`src/rtl/urv_divide_iter.sv`:
```
// Iterative 32-bit RISC-V DIV/DIVU/REM/REMU unit: one restoring step per cycle.
// Divide-by-zero and signed overflow can optionally bypass the iteration.
module urv_divide_iter #(
    parameter bit g_early_exit = 1'b1
) (
    input  logic        clk_i,
    input  logic        rst_n_i,
    input  logic        x_stall_i,
    input  logic        x_kill_i,
    input  logic        start_i,
    input  logic [31:0] d_rs1_i,
    input  logic [31:0] d_rs2_i,
    input  logic [2:0]  d_fun_i,
    output logic        busy_o,
    output logic        done_o,
    output logic [31:0] w_rd_o
);

    localparam int unsigned W  = 32;
    localparam int unsigned CW = 5;

    typedef enum logic [2:0] {
        S_IDLE,
        S_PREP,
        S_DIV,
        S_FIX,
        S_DONE
    } state_t;

    state_t         r_state;
    state_t         w_next;
    logic           r_busy;
    logic           r_done;
    logic           w_busy_nxt;
    logic           w_done_nxt;

    logic [W-1:0]   r_a;
    logic [W-1:0]   r_b;
    logic [2:0]     r_fun;
    logic [W-1:0]   r_q;
    logic [W-1:0]   r_d;
    logic [W-1:0]   r_rem;
    logic [CW-1:0]  r_cnt;
    logic           r_qsign;
    logic           r_rsign;
    logic [W-1:0]   r_rd;

    logic           w_accept;
    logic           w_signed;
    logic           w_is_rem;
    logic           w_valid_op;
    logic           w_div0;
    logic           w_ovf;
    logic           w_special;
    logic           w_early;
    logic [W-1:0]   w_special_res;
    logic [W-1:0]   w_fix_res;
    logic [W:0]     w_shift;
    logic [W+1:0]   w_sub;
    logic           w_borrow;

    assign w_accept   = ((r_state == S_IDLE) || (r_state == S_DONE)) &&
                        start_i && !x_stall_i && !x_kill_i;
    assign w_signed   = !r_fun[0];
    assign w_is_rem   = r_fun[1];
    assign w_valid_op = r_fun[2];

    // r_a / r_b keep the raw operands for the whole operation, so the
    // corner-case flags stay valid from PREP through FIX.
    assign w_div0    = (r_b == '0);
    assign w_ovf     = w_signed && (r_a == 32'h8000_0000) && (r_b == 32'hFFFF_FFFF);
    assign w_special = w_valid_op && (w_div0 || w_ovf);
    assign w_early   = g_early_exit && w_special;

    always_comb begin
        w_special_res = '0;
        if (w_div0) begin
            w_special_res = w_is_rem ? r_a : '1;
        end else begin
            w_special_res = w_is_rem ? '0 : 32'h8000_0000;
        end
    end

    always_comb begin
        w_fix_res = '0;
        if (!w_valid_op) begin
            w_fix_res = '0;
        end else if (w_special) begin
            w_fix_res = w_special_res;
        end else if (w_is_rem) begin
            w_fix_res = r_rsign ? W'(-r_rem) : r_rem;
        end else begin
            w_fix_res = r_qsign ? W'(-r_q) : r_q;
        end
    end

    // Restoring step: shift next dividend bit into the partial remainder.
    assign w_shift  = {r_rem, r_q[W-1]};
    assign w_sub    = {1'b0, w_shift} - {2'b00, r_d};
    assign w_borrow = w_sub[W+1];

    always_ff @(posedge clk_i or negedge rst_n_i) begin
        if (!rst_n_i) begin
            r_state <= S_IDLE;
            r_busy  <= 1'b0;
            r_done  <= 1'b0;
        end else begin
            r_state <= w_next;
            r_busy  <= w_busy_nxt;
            r_done  <= w_done_nxt;
        end
    end

    always_comb begin
        w_next = r_state;
        if (x_kill_i) begin
            w_next = S_IDLE;
        end else if (!x_stall_i) begin
            case (r_state)
                S_IDLE:  if (start_i) w_next = S_PREP;
                S_PREP:  w_next = w_early ? S_DONE : S_DIV;
                S_DIV:   if (r_cnt == '0) w_next = S_FIX;
                S_FIX:   w_next = S_DONE;
                S_DONE:  w_next = start_i ? S_PREP : S_IDLE;
                default: w_next = S_IDLE;
            endcase
        end
    end

    always_comb begin
        w_busy_nxt = 1'b0;
        w_done_nxt = 1'b0;
        case (w_next)
            S_PREP, S_DIV, S_FIX: w_busy_nxt = 1'b1;
            S_DONE:               w_done_nxt = 1'b1;
            default:              ;
        endcase
    end

    // Datapath is frozen by stall and by kill (kill leaves w_rd_o untouched).
    always_ff @(posedge clk_i or negedge rst_n_i) begin
        if (!rst_n_i) begin
            r_a     <= '0;
            r_b     <= '0;
            r_fun   <= '0;
            r_q     <= '0;
            r_d     <= '0;
            r_rem   <= '0;
            r_cnt   <= '0;
            r_qsign <= 1'b0;
            r_rsign <= 1'b0;
            r_rd    <= '0;
        end else if (!x_kill_i && !x_stall_i) begin
            if (w_accept) begin
                r_a   <= d_rs1_i;
                r_b   <= d_rs2_i;
                r_fun <= d_fun_i;
            end
            case (r_state)
                S_PREP: begin
                    r_q     <= (w_signed && r_a[W-1]) ? W'(-r_a) : r_a;
                    r_d     <= (w_signed && r_b[W-1]) ? W'(-r_b) : r_b;
                    r_rem   <= '0;
                    r_cnt   <= CW'(W - 1);
                    r_qsign <= w_signed && (r_a[W-1] ^ r_b[W-1]);
                    r_rsign <= w_signed && r_a[W-1];
                    if (w_early) begin
                        r_rd <= w_special_res;
                    end
                end
                S_DIV: begin
                    r_q   <= {r_q[W-2:0], !w_borrow};
                    r_rem <= w_borrow ? w_shift[W-1:0] : w_sub[W-1:0];
                    if (r_cnt != '0) begin
                        r_cnt <= r_cnt - CW'(1);
                    end
                end
                S_FIX: begin
                    r_rd <= w_fix_res;
                end
                default: ;
            endcase
        end
    end

    assign busy_o = r_busy;
    assign done_o = r_done;
    assign w_rd_o = r_rd;

endmodule

```
`config.mk`:
```
export PLATFORM = asap7
export DESIGN_NAME = urv_divide_iter
export DESIGN_NICKNAME = d
export VERILOG_FILES = /design/src/rtl/urv_divide_iter.sv
export SDC_FILE = /design/constraint.sdc
export NUM_CORES = 1
export LEC_CHECK = 0
export BUFFER_PORTS_ARGS = -buffer_cell BUFx2_ASAP7_75t_R
export CAP_MARGIN = 20
export CORE_MARGIN = 2.5
export CORE_UTILIZATION = 25
export CORNER = TC
export CTS_BUF_LIST = BUFx4_ASAP7_75t_R
export CTS_CLUSTER_DIAMETER = 10
export DETAILED_ROUTE_END_ITERATION = 8
export PLACE_DENSITY = 0.39
export SLEW_MARGIN = 0
export SYNTH_ARGS = -nofsm -noshare
export SYNTH_HDL_FRONTEND = slang
export SYNTH_SLANG_ARGS = --single-unit
```
`constraint.sdc`:
```
# times in ps, capacitances in fF
create_clock -name clk_i -period 560 [get_ports clk_i]
set_input_delay 84 -clock clk_i [delete_from_list [all_inputs] [get_ports clk_i]]
set_output_delay 84 -clock clk_i [all_outputs]
set_load 0.5 [all_outputs]
```
==> results.cfg, run 1 <==
[routing]
drt_iter0_markers = 423
routedWlPerCell_um = 2.85
route.detailed.vias_per_inst = 7.35
detail_route.wirelength_um = 6670
first_pass_iters = 4
route.antenna.remaining_nets = 0
routed-via-count = 17200
drc_errors = 0

[yosys]
postSynthRegisterBits = 207
share_of_the_synthesized_area_in_the_top_cell_type = 0.349
count_of_warnings_emitted_by_yosys = 1
synth.area.top_cells = DFFASRHQNx1 (35%), XNOR2x2 (9.2%), AO21x1 (9.0%), NOR2x1 (4.4%), AND2x2 (4.0%)
syn_inst = 1652
yosys.cell_count.top_type = AO21x1
synth_async_sr_flop_share = 1.00
synth_cell_type_count = 45
mappedNetlistArea_um2 = 225
synth-seq-area-share = 0.349
synth.cells.most_frequent = AO21x1 (231), DFFASRHQNx1 (207), XNOR2x2 (129)
synth_top_flop_cell = DFFASRHQNx1
postSynthAreaPerCell_um2 = 0.136
yosys.area.top_type = DFFASRHQNx1

[run_status]
outcome = completed

[die]
initial_utilization = 0.253
die_x_um = 35.0
placement_rows = 110
dieHeight_um = 35.0
floorplan_core_area_um2 = 890
die_area_mm2 = 0.00123
floorplan.io_pins = 106

[layout]
insertedDiodeCount = 0
num-nets-final = 2098
synthToLayoutAreaGrowth_pct = 15.3
drive_gt1_frac = 0.379
finalInstanceArea_um2 = 260

[sta]
period_minus_slack_ps = 529
worst_pin_slew_ps = 232
maxClockFrequency_ghz = 1.89
final.setup.tns_ps = 0
rsz0062_at_grt = false
slew_headroom = 0.274
hold_viol_final = 0
final_worst_clock_skew_ps = 8.08
drv_slew = 0
min_period_over_period = 0.945
timing.final.setup_violations = 0

[clock_network]
clkSlewWorstSetupHoldPaths_ps = 17
max-clock-path-buffers = 3
clk_latency_ps = 101
cts.sink_count = 207
cts_tree = done
h-tree-depth = 2
cts_root_buf = BUFx4
tritoncts.num_buffers = 45

[setup_path]
critical_path.cell_chain = AND5x1, AND3x1, AND4x1, AO32x2, AND2x4, OA211x2, OAI21x1, BUFx3, NOR2x2, AO221x1
critPathLaunch = r_b[13]$_DFFE_PN0P_
arrival_ps = 610
criticalPathCategory = register to register
endpoint_kind = register
startpoint_type = register
worst-path-max-fanout = 16
worst_path_max_delay_cell = DFFASRHQNx1
regToRegStartpoint = r_b[13]$_DFFE_PN0P_
critPathMaxStageDelay_ps = 71
worst_ep_required_time_ps = 640

[grt]
use_m3 = 0.118
grt_remaining_overflow = 0
globalRoutem2Util = 0.162
via_count_of_the_first_global_routing_pass = 15100
pin_count_of_the_biggest_net_entering_global_routing = 103
grt_first_pass_wirelength_um = 9640
grtUsagem4 = 0.0150
grt_busiest_layer = M2
global_route.usage.total = 0.0630

[pwr]
irDropWorstVdd_v = 0.00205
power.density_mw_per_mm2 = 8540
leakage_nw = 194

[placement]
post-dp-hpwl_um = 4970
gpl.final_weighted_congestion = 0.568
port_buffers = 105
postPlaceCellArea_um2 = 246

[worst_hold_path]
hp-class = input port to async pin

[job]
cap_violations = 0
## layout make-up
| cell class | count | area (µm²) |
|---|---|---|
| Inverter | 107 | 4.71 |
| Sequential cell | 207 | 78.5 |
| Clock buffer | 60 | 6.12 |
| Tap cell | 276 | 8.05 |
| Timing Repair Buffer | 228 | 18.2 |
| Fill cell | 4290 | 630 |
| Tie cell | 207 | 9.05 |
| Clock inverter | 23 | 1.39 |
| Multi-Input combinational cell | 1229 | 134 |
## critical path, delay by kind of cell (launching register included)
family          cells  cell delay (ps)
compound gates      4              156
buf+inv             1               42
flops               1               71
simple gates        5              224
## state kept, by name (all words and copies together) (netlist names)
signal,cells
r_a,32
r_rem,32
done_o,1
busy_o,1
r_fun,3
r_b,32
w_rd_o,32
r_qsign,1
r_state,3
r_q,32
r_d,32
r_cnt,5
r_rsign,1
## power by group
part	switching (W)	internal (W)	total (W)	leakage, nW
logic	0.000457	0.000613	0.00107	151
clock network	0.000194	0.000199	0.000393	8.42
registers	0.000206	0.000547	0.000753	35.5
## stage by stage
step	utilization	instances	hold WS (ps)	worst slack, ps	power, W
6_report	0.292	2337	18.5	30.5	0.00222
5_1_grt	0.292	2337	7.08	17.2	0.00232
4_1_cts	0.291	2333	0.373	7.82	0.00224
3_5_place_dp	0.277	2182	58.1	14.4	0.00183
3_3_place_gp	0.277	2182	57.9	20.4	0.00183
2_1_floorplan	-	1858	55.0	68.9	0.00164
## worst paths after layout
check | to | depth (start not counted) | slack (ps)
worst max-delay path | w_rd_o[27]$_DFFE_PN0P_ | 10 | 31
worst min-delay path | r_d[23]$_DFFE_PN0P_ | 3 | 19
worst max register to register | w_rd_o[27]$_DFFE_PN0P_ | 10 | 31
worst min register to register | w_rd_o[1]$_DFFE_PN0P_ | 1 | 57
max in group asynchronous | w_rd_o[4]$_DFFE_PN0P_ | 4 | 400
min in group clk_i | r_a[5]$_DFFE_PN0P_ | 3 | 19
## cell families after synthesis
family	synth area share
and+or+nand+nor	0.215
AOI/OAI and AO/OA	0.244
buffers and inverters	0.0575
DFF	0.349
xor gates and xnor gates	0.126
adders and majority gates	0.00907
other	0.000194
## what timing repair did
action,4_1_cts,5_1_grt
hold buffers,68,3
resized for setup,0,1
setup endpoints to repair,0,1
setup buffers,0,0
hold endpoints to repair,68,3
## layer usage
| metal | wire, µm | vias to the layer above |
|---|---|---|
| M2 | 3070 | 9998 |
| M5 | 162 | 0 |
| M6 | 0 | 0 |
| M3 | 3020 | 711 |
| M4 | 423 | 117 |
| M7 | 0 | - |
| M1 | - | 6345 |
## cells in the final DEF, fill, tap and decap left out, types with 49 or more instances in the layout
cell type and count:
OA211x2 55, NAND2x1 58, XNOR2x2 129, TIEHIx1 207, INVx1 105, BUFx4 60, DFFASRHQNx1 207, OR2x2 49
OA21x2 55, BUFx2 175, NOR2x1 113, AND3x1 71, AO21x1 231, AND2x2 103
Power figures use the tool's default switching activity.
==> inputs of run 2 (changes only) <==
--- a/config.mk
+++ b/config.mk
@@ -13,6 +13,7 @@
 export CTS_BUF_LIST = BUFx4_ASAP7_75t_R
 export CTS_CLUSTER_DIAMETER = 10
 export DETAILED_ROUTE_END_ITERATION = 8
+export MAX_ROUTING_LAYER = M5
 export PLACE_DENSITY = 0.39
 export SLEW_MARGIN = 0
 export SYNTH_ARGS = -nofsm -noshare
==> results.cfg, run 2 (synthesis results as in run 1) <==
[run_status]
outcome = completed

[setup_path]
endpoint_kind = register
worst-path-max-fanout = 27
critical_path.cell_chain = AND5x1, AND3x1, AND4x1, AO32x2, AND2x4, OA211x2, BUFx3, INVx2, AO221x1, OA21x2
critPathMaxStageDelay_ps = 70
critical_path.top_delay_family = simple AND/OR/NAND/NOR gates
r2r_setup_slack_ps = 26
criticalPathCategory = register to register
worst_ep_required_time_ps = 655
worst_path_max_delay_cell = DFFASRHQNx1
regToRegStartpoint = r_b[13]$_DFFE_PN0P_
timing.critical_path.buf_inv = 2
startpoint_type = register
worst-r2r-cell-count = 10
arrival_ps = 629
worst_r2r_dst = w_rd_o[31]$_DFFE_PN0P_

[layout]
insertedDiodeCount = 0
synthToLayoutAreaGrowth_pct = 15.0
highest_count_cells_in_the_layout_ignoring_fill_and_taps = AO21x1 (231), DFFASRHQNx1 (207), TIEHIx1 (207)
num-nets-final = 2097
drive_gt1_frac = 0.376
mostFrequentLayoutCell = AO21x1
finalInstanceArea_um2 = 259

[sta]
worst_pin_slew_ps = 268
drv_slew = 0
rsz0062_at_grt = false
hold_viol_final = 0
min_period_over_period = 0.954
timing.final.setup_violations = 0
hold_ws_ps = 16.9
period_minus_slack_ps = 534
final.setup.tns_ps = 0
worst_slack_ps = 25.8
final_worst_clock_skew_ps = 8.55
maxClockFrequency_ghz = 1.87
slew_headroom = 0.163

[routing]
maxUsedRoutingLayer = M5
first_pass_iters = 5
routedWlPerCell_um = 2.86
route.detailed.vias_per_inst = 7.29
dr_wl_m4_um = 436
routed_length_on_m2_um = 3020
routed-wl-m3_um = 3020
routed-via-count = 17000
drt_iter0_markers = 456
route.antenna.remaining_nets = 0
detail_route.wirelength_um = 6650
drc_errors = 0

[die]
floorplan.io_pins = 106
floorplan_core_area_um2 = 890
die_area_mm2 = 0.00123
dieHeight_um = 35.0
die_x_um = 35.0
initial_utilization = 0.253
placement_rows = 110

[placement]
gpl.final_weighted_congestion = 0.613
preCtsSetupSlack_ps = 14.0
postPlaceCellArea_um2 = 247
port_buffers = 105
post-dp-hpwl_um = 4980

[clock_network]
tritoncts.num_buffers = 45
cts.repair_timing.setup_buffer_count = 0
cts_root_buf = BUFx4
max-clock-path-buffers = 3
cts.sink_count = 207
h-tree-depth = 2
cts_tree = done
clkSlewWorstSetupHoldPaths_ps = 16
clk_latency_ps = 103

[grt]
grt_remaining_overflow = 0
grt_first_pass_wirelength_um = 9610
global_route.usage.total = 0.0818
via_count_of_the_first_global_routing_pass = 15200
pin_count_of_the_biggest_net_entering_global_routing = 69

[pwr]
irDropWorstVdd_v = 0.00208
power.density_mw_per_mm2 = 8480
leakage_nw = 194
p_total_w = 0.00220

[job]
cap_violations = 0

[worst_hold_path]
hp-class = input port to async pin
run 2: cell count changes in the layout (fill, tap and decap cells not counted):
cell and change:
BUFx2 +1, BUFx3 -3, BUFx4 -6, BUFx6f +1, INVx2 -4, INVx3 -1, INVx4 +2, INVx5 +1
run 2: worst max path at each step:
stage	cells past startpoint	from	slack (ps)	to
4_1_cts	10	r_b[13]$_DFFE_PN0P_	8	w_rd_o[31]$_DFFE_PN0P_
2_1_floorplan	12	r_a[0]$_DFFE_PN0P_	69	w_rd_o[18]$_DFFE_PN0P_
3_3_place_gp	10	r_b[13]$_DFFE_PN0P_	21	w_rd_o[31]$_DFFE_PN0P_
6_report	10	r_b[13]$_DFFE_PN0P_	26	w_rd_o[31]$_DFFE_PN0P_
5_1_grt	10	r_b[13]$_DFFE_PN0P_	11	w_rd_o[31]$_DFFE_PN0P_
3_5_place_dp	10	r_b[13]$_DFFE_PN0P_	14	w_rd_o[31]$_DFFE_PN0P_
run 2: layout make-up:
cell class	count	area (µm²)
tie	207	9.05
clock buffer	54	5.51
fill	4202	631
sequential	207	78.5
timing repair buffer	227	18.1
clock inverter	21	1.36
tap	276	8.05
inverter	107	4.71
multi-input combinational	1229	134
run 2: per-layer routing:
| layer | track usage | vias to the layer above |
|---|---|---|
| M7 | - | - |
| M6 | - | 0 |
| M5 | 0.0135 | 0 |
| M4 | 0.0171 | 149 |
| M3 | 0.118 | 670 |
| M2 | 0.157 | 9811 |
| M1 | - | 6336 |
run 2: timing repair:
item | CTS | global route
gates resized for setup | 0 | 1
hold buffers | 72 | 0
hold endpoints to repair | 105 | 0
endpoints found under the setup margin | 0 | 2
run 2: stage by stage:
step | std cells | util
floorplan | 1858 | -
global placement | 2180 | 0.277
detailed placement | 2181 | 0.277
CTS | 2328 | 0.291
global route | 2328 | 0.291
finish | 2328 | 0.291
run 2: power breakdown:
part | switching [W] | leakage, nW | internal, W
registers | 0.000207 | 35.5 | 0.000547
logic | 0.000456 | 150 | 0.000613
clock network | 0.000192 | 7.75 | 0.000181
run 2: worst reg2reg max path, stage by stage (launching register included):
cell and delay [ps]:
DFFASRHQNx1 70, AND5x1 51, AND3x1 37, AND4x1 70, AO32x2 64, AND2x4 26, OA211x2 30, BUFx3 61
INVx2 59, AO221x1 41, OA21x2 18
==> inputs of run 3 (changes only) <==
--- a/config.mk
+++ b/config.mk
@@ -13,8 +13,9 @@
 export CTS_BUF_LIST = BUFx4_ASAP7_75t_R
 export CTS_CLUSTER_DIAMETER = 10
 export DETAILED_ROUTE_END_ITERATION = 8
+export HOLD_SLACK_MARGIN = 5.0
 export MAX_ROUTING_LAYER = M5
-export PLACE_DENSITY = 0.39
+export PLACE_DENSITY_LB_ADDON = 0.2
 export SLEW_MARGIN = 0
 export SYNTH_ARGS = -nofsm -noshare
 export SYNTH_HDL_FRONTEND = slang
==> results.cfg, run 3 (synthesis results as in run 1) <==
[run_status]
outcome = completed

[grt]
grt_remaining_overflow = 0
pin_count_of_the_biggest_net_entering_global_routing = 102
global_route.usage.total = 0.0793
grt_first_pass_wirelength_um = 9420
via_count_of_the_first_global_routing_pass = 15200

[sta]
slew_headroom = 0.401
rsz0062_at_grt = false
drv_slew = 0
min_period_over_period = 0.947
hold_viol_final = 0
worst_pin_slew_ps = 192
period_minus_slack_ps = 530
final_worst_clock_skew_ps = 9.80
timing.final.setup_violations = 0
final.setup.tns_ps = 0
hold_ws_ps = 14.2
maxClockFrequency_ghz = 1.89

[setup_path]
worst-path-max-fanout = 27
worst_path_max_delay_cell = DFFASRHQNx1
startpoint_type = register
criticalPathCategory = register to register
arrival_ps = 625
endpoint_kind = register
critical_path.top_delay_family = simple AND/OR/NAND/NOR gates
critical_path.cell_chain = AND5x1, AND3x1, AND4x1, AO32x2, AND2x4, OA211x2, BUFx3, INVx2, AO221x1, OA21x2
timing.critical_path.buf_inv = 2
critPathMaxStageDelay_ps = 75
worst_ep_required_time_ps = 655

[routing]
route.detailed.vias_per_inst = 7.28
drt_iter0_markers = 410
detail_route.wirelength_um = 6440
dr_wl_m4_um = 421
routed_length_on_m2_um = 2860
drc_errors = 0
routed-via-count = 17000
routedWlPerCell_um = 2.77
first_pass_iters = 4
route.antenna.remaining_nets = 0
routed-wl-m3_um = 2970

[placement]
gpl.final_weighted_congestion = 0.616
port_buffers = 105
postPlaceCellArea_um2 = 246
post-dp-hpwl_um = 4780
post-place-cells = 2178

[die]
die_area_mm2 = 0.00123
floorplan.io_pins = 106
die_x_um = 35.0
initial_utilization = 0.253
floorplan_core_area_um2 = 890
placement_rows = 110
dieHeight_um = 35.0

[layout]
mostFrequentLayoutCell = AO21x1
synthToLayoutAreaGrowth_pct = 15.3
highest_count_cells_in_the_layout_ignoring_fill_and_taps = AO21x1 (231), DFFASRHQNx1 (207), TIEHIx1 (207)
insertedDiodeCount = 0
finalInstanceArea_um2 = 260
drive_gt1_frac = 0.377
finalCoreUtilization = 0.292
num-nets-final = 2094
fin_cells = 2329

[pwr]
netsw_w = 0.000850
leakage_nw = 195
share_clk_of_total_power = 0.180
power.switching_fraction = 0.383
power.share.combinational = 0.481
power_frac_seq = 0.339
irDropWorstVdd_v = 0.00179
power.internal_w = 0.00137
power.density_mw_per_mm2 = 8540

[clock_network]
tritoncts.num_buffers = 44
h-tree-depth = 2
max-clock-path-buffers = 3
clk_latency_ps = 102
clkSlewWorstSetupHoldPaths_ps = 18
cts.repair_timing.setup_buffer_count = 0
cts_root_buf = BUFx4
cts.sink_count = 207
cts_tree = done

[worst_hold_path]
hp-class = input port to async pin

[job]
cap_violations = 0
-- run 3: cell type report --
type                            instances  area, µm²
Clock inverter                         13      0.846
Sequential cell                       207       78.5
Multi-Input combinational cell       1229        134
Tap cell                              276       8.05
Tie cell                              207       9.05
Fill cell                            4161        631
Clock buffer                           65       6.63
Inverter                              107       4.71
Timing Repair Buffer                  225       18.1
-- run 3: per-layer routing --
layer,GRT usage,up-vias,share of wire
M1,-,6333,-
M2,0.152,9751,0.44
M3,0.117,746,0.46
M4,0.0136,134,0.065
M5,0.0133,0,0.029
M6,-,0,0
M7,-,-,0
-- run 3: repair_timing --
action                                 4_1_cts  5_1_grt
setup endpoints to repair                    0        1
resized for setup                            0        1
endpoints found under the hold margin       71        1
hold buffers                                70        1
-- run 3: worst reg2reg max path: cells and delay by family, from the launching register on --
kind	cells	stage delay, ps
buffers and inverters	2	109
and+or+nand+nor	4	185
DFF	1	75
AOI/OAI and AO/OA	4	155
-- run 3: worst paths after layout --
kind	start	endpoint	slack, ps	cells past startpoint
setup / recovery	r_b[11]$_DFFE_PN0P_	w_rd_o[31]$_DFFE_PN0P_	30	10
min in group clk_i	d_rs2_i[26]	r_b[26]$_DFFE_PN0P_	19	3
setup reg to reg	r_b[11]$_DFFE_PN0P_	w_rd_o[31]$_DFFE_PN0P_	30	10
max in group asynchronous	rst_n_i	r_rem[26]$_DFFE_PN0P_	355	5
hold / removal	rst_n_i	r_rem[21]$_DFFE_PN0P_	14	3
hold reg to reg	w_rd_o[12]$_DFFE_PN0P_	w_rd_o[12]$_DFFE_PN0P_	57	1
-- run 3: through the flow --
stage	total power [W]	worst slack (ps)
after floorplan	0.00164	68.9
after global placement	0.00182	17.5
after detailed placement	0.00182	10.0
after CTS	0.00223	6.17
after global routing	0.00231	17.2
final	0.00222	29.6
-- run 3: power by group through the flow --
stage	Combinational (W)	Clock (W)	Sequential (W)
finish	0.00107	0.000398	0.000753
global route	0.00112	0.000427	0.000768
CTS	0.00107	0.000407	0.000754
detailed placement	0.00106	0	0.000764
global placement	0.00106	0	0.000762
floorplan	0.000940	0	0.000697
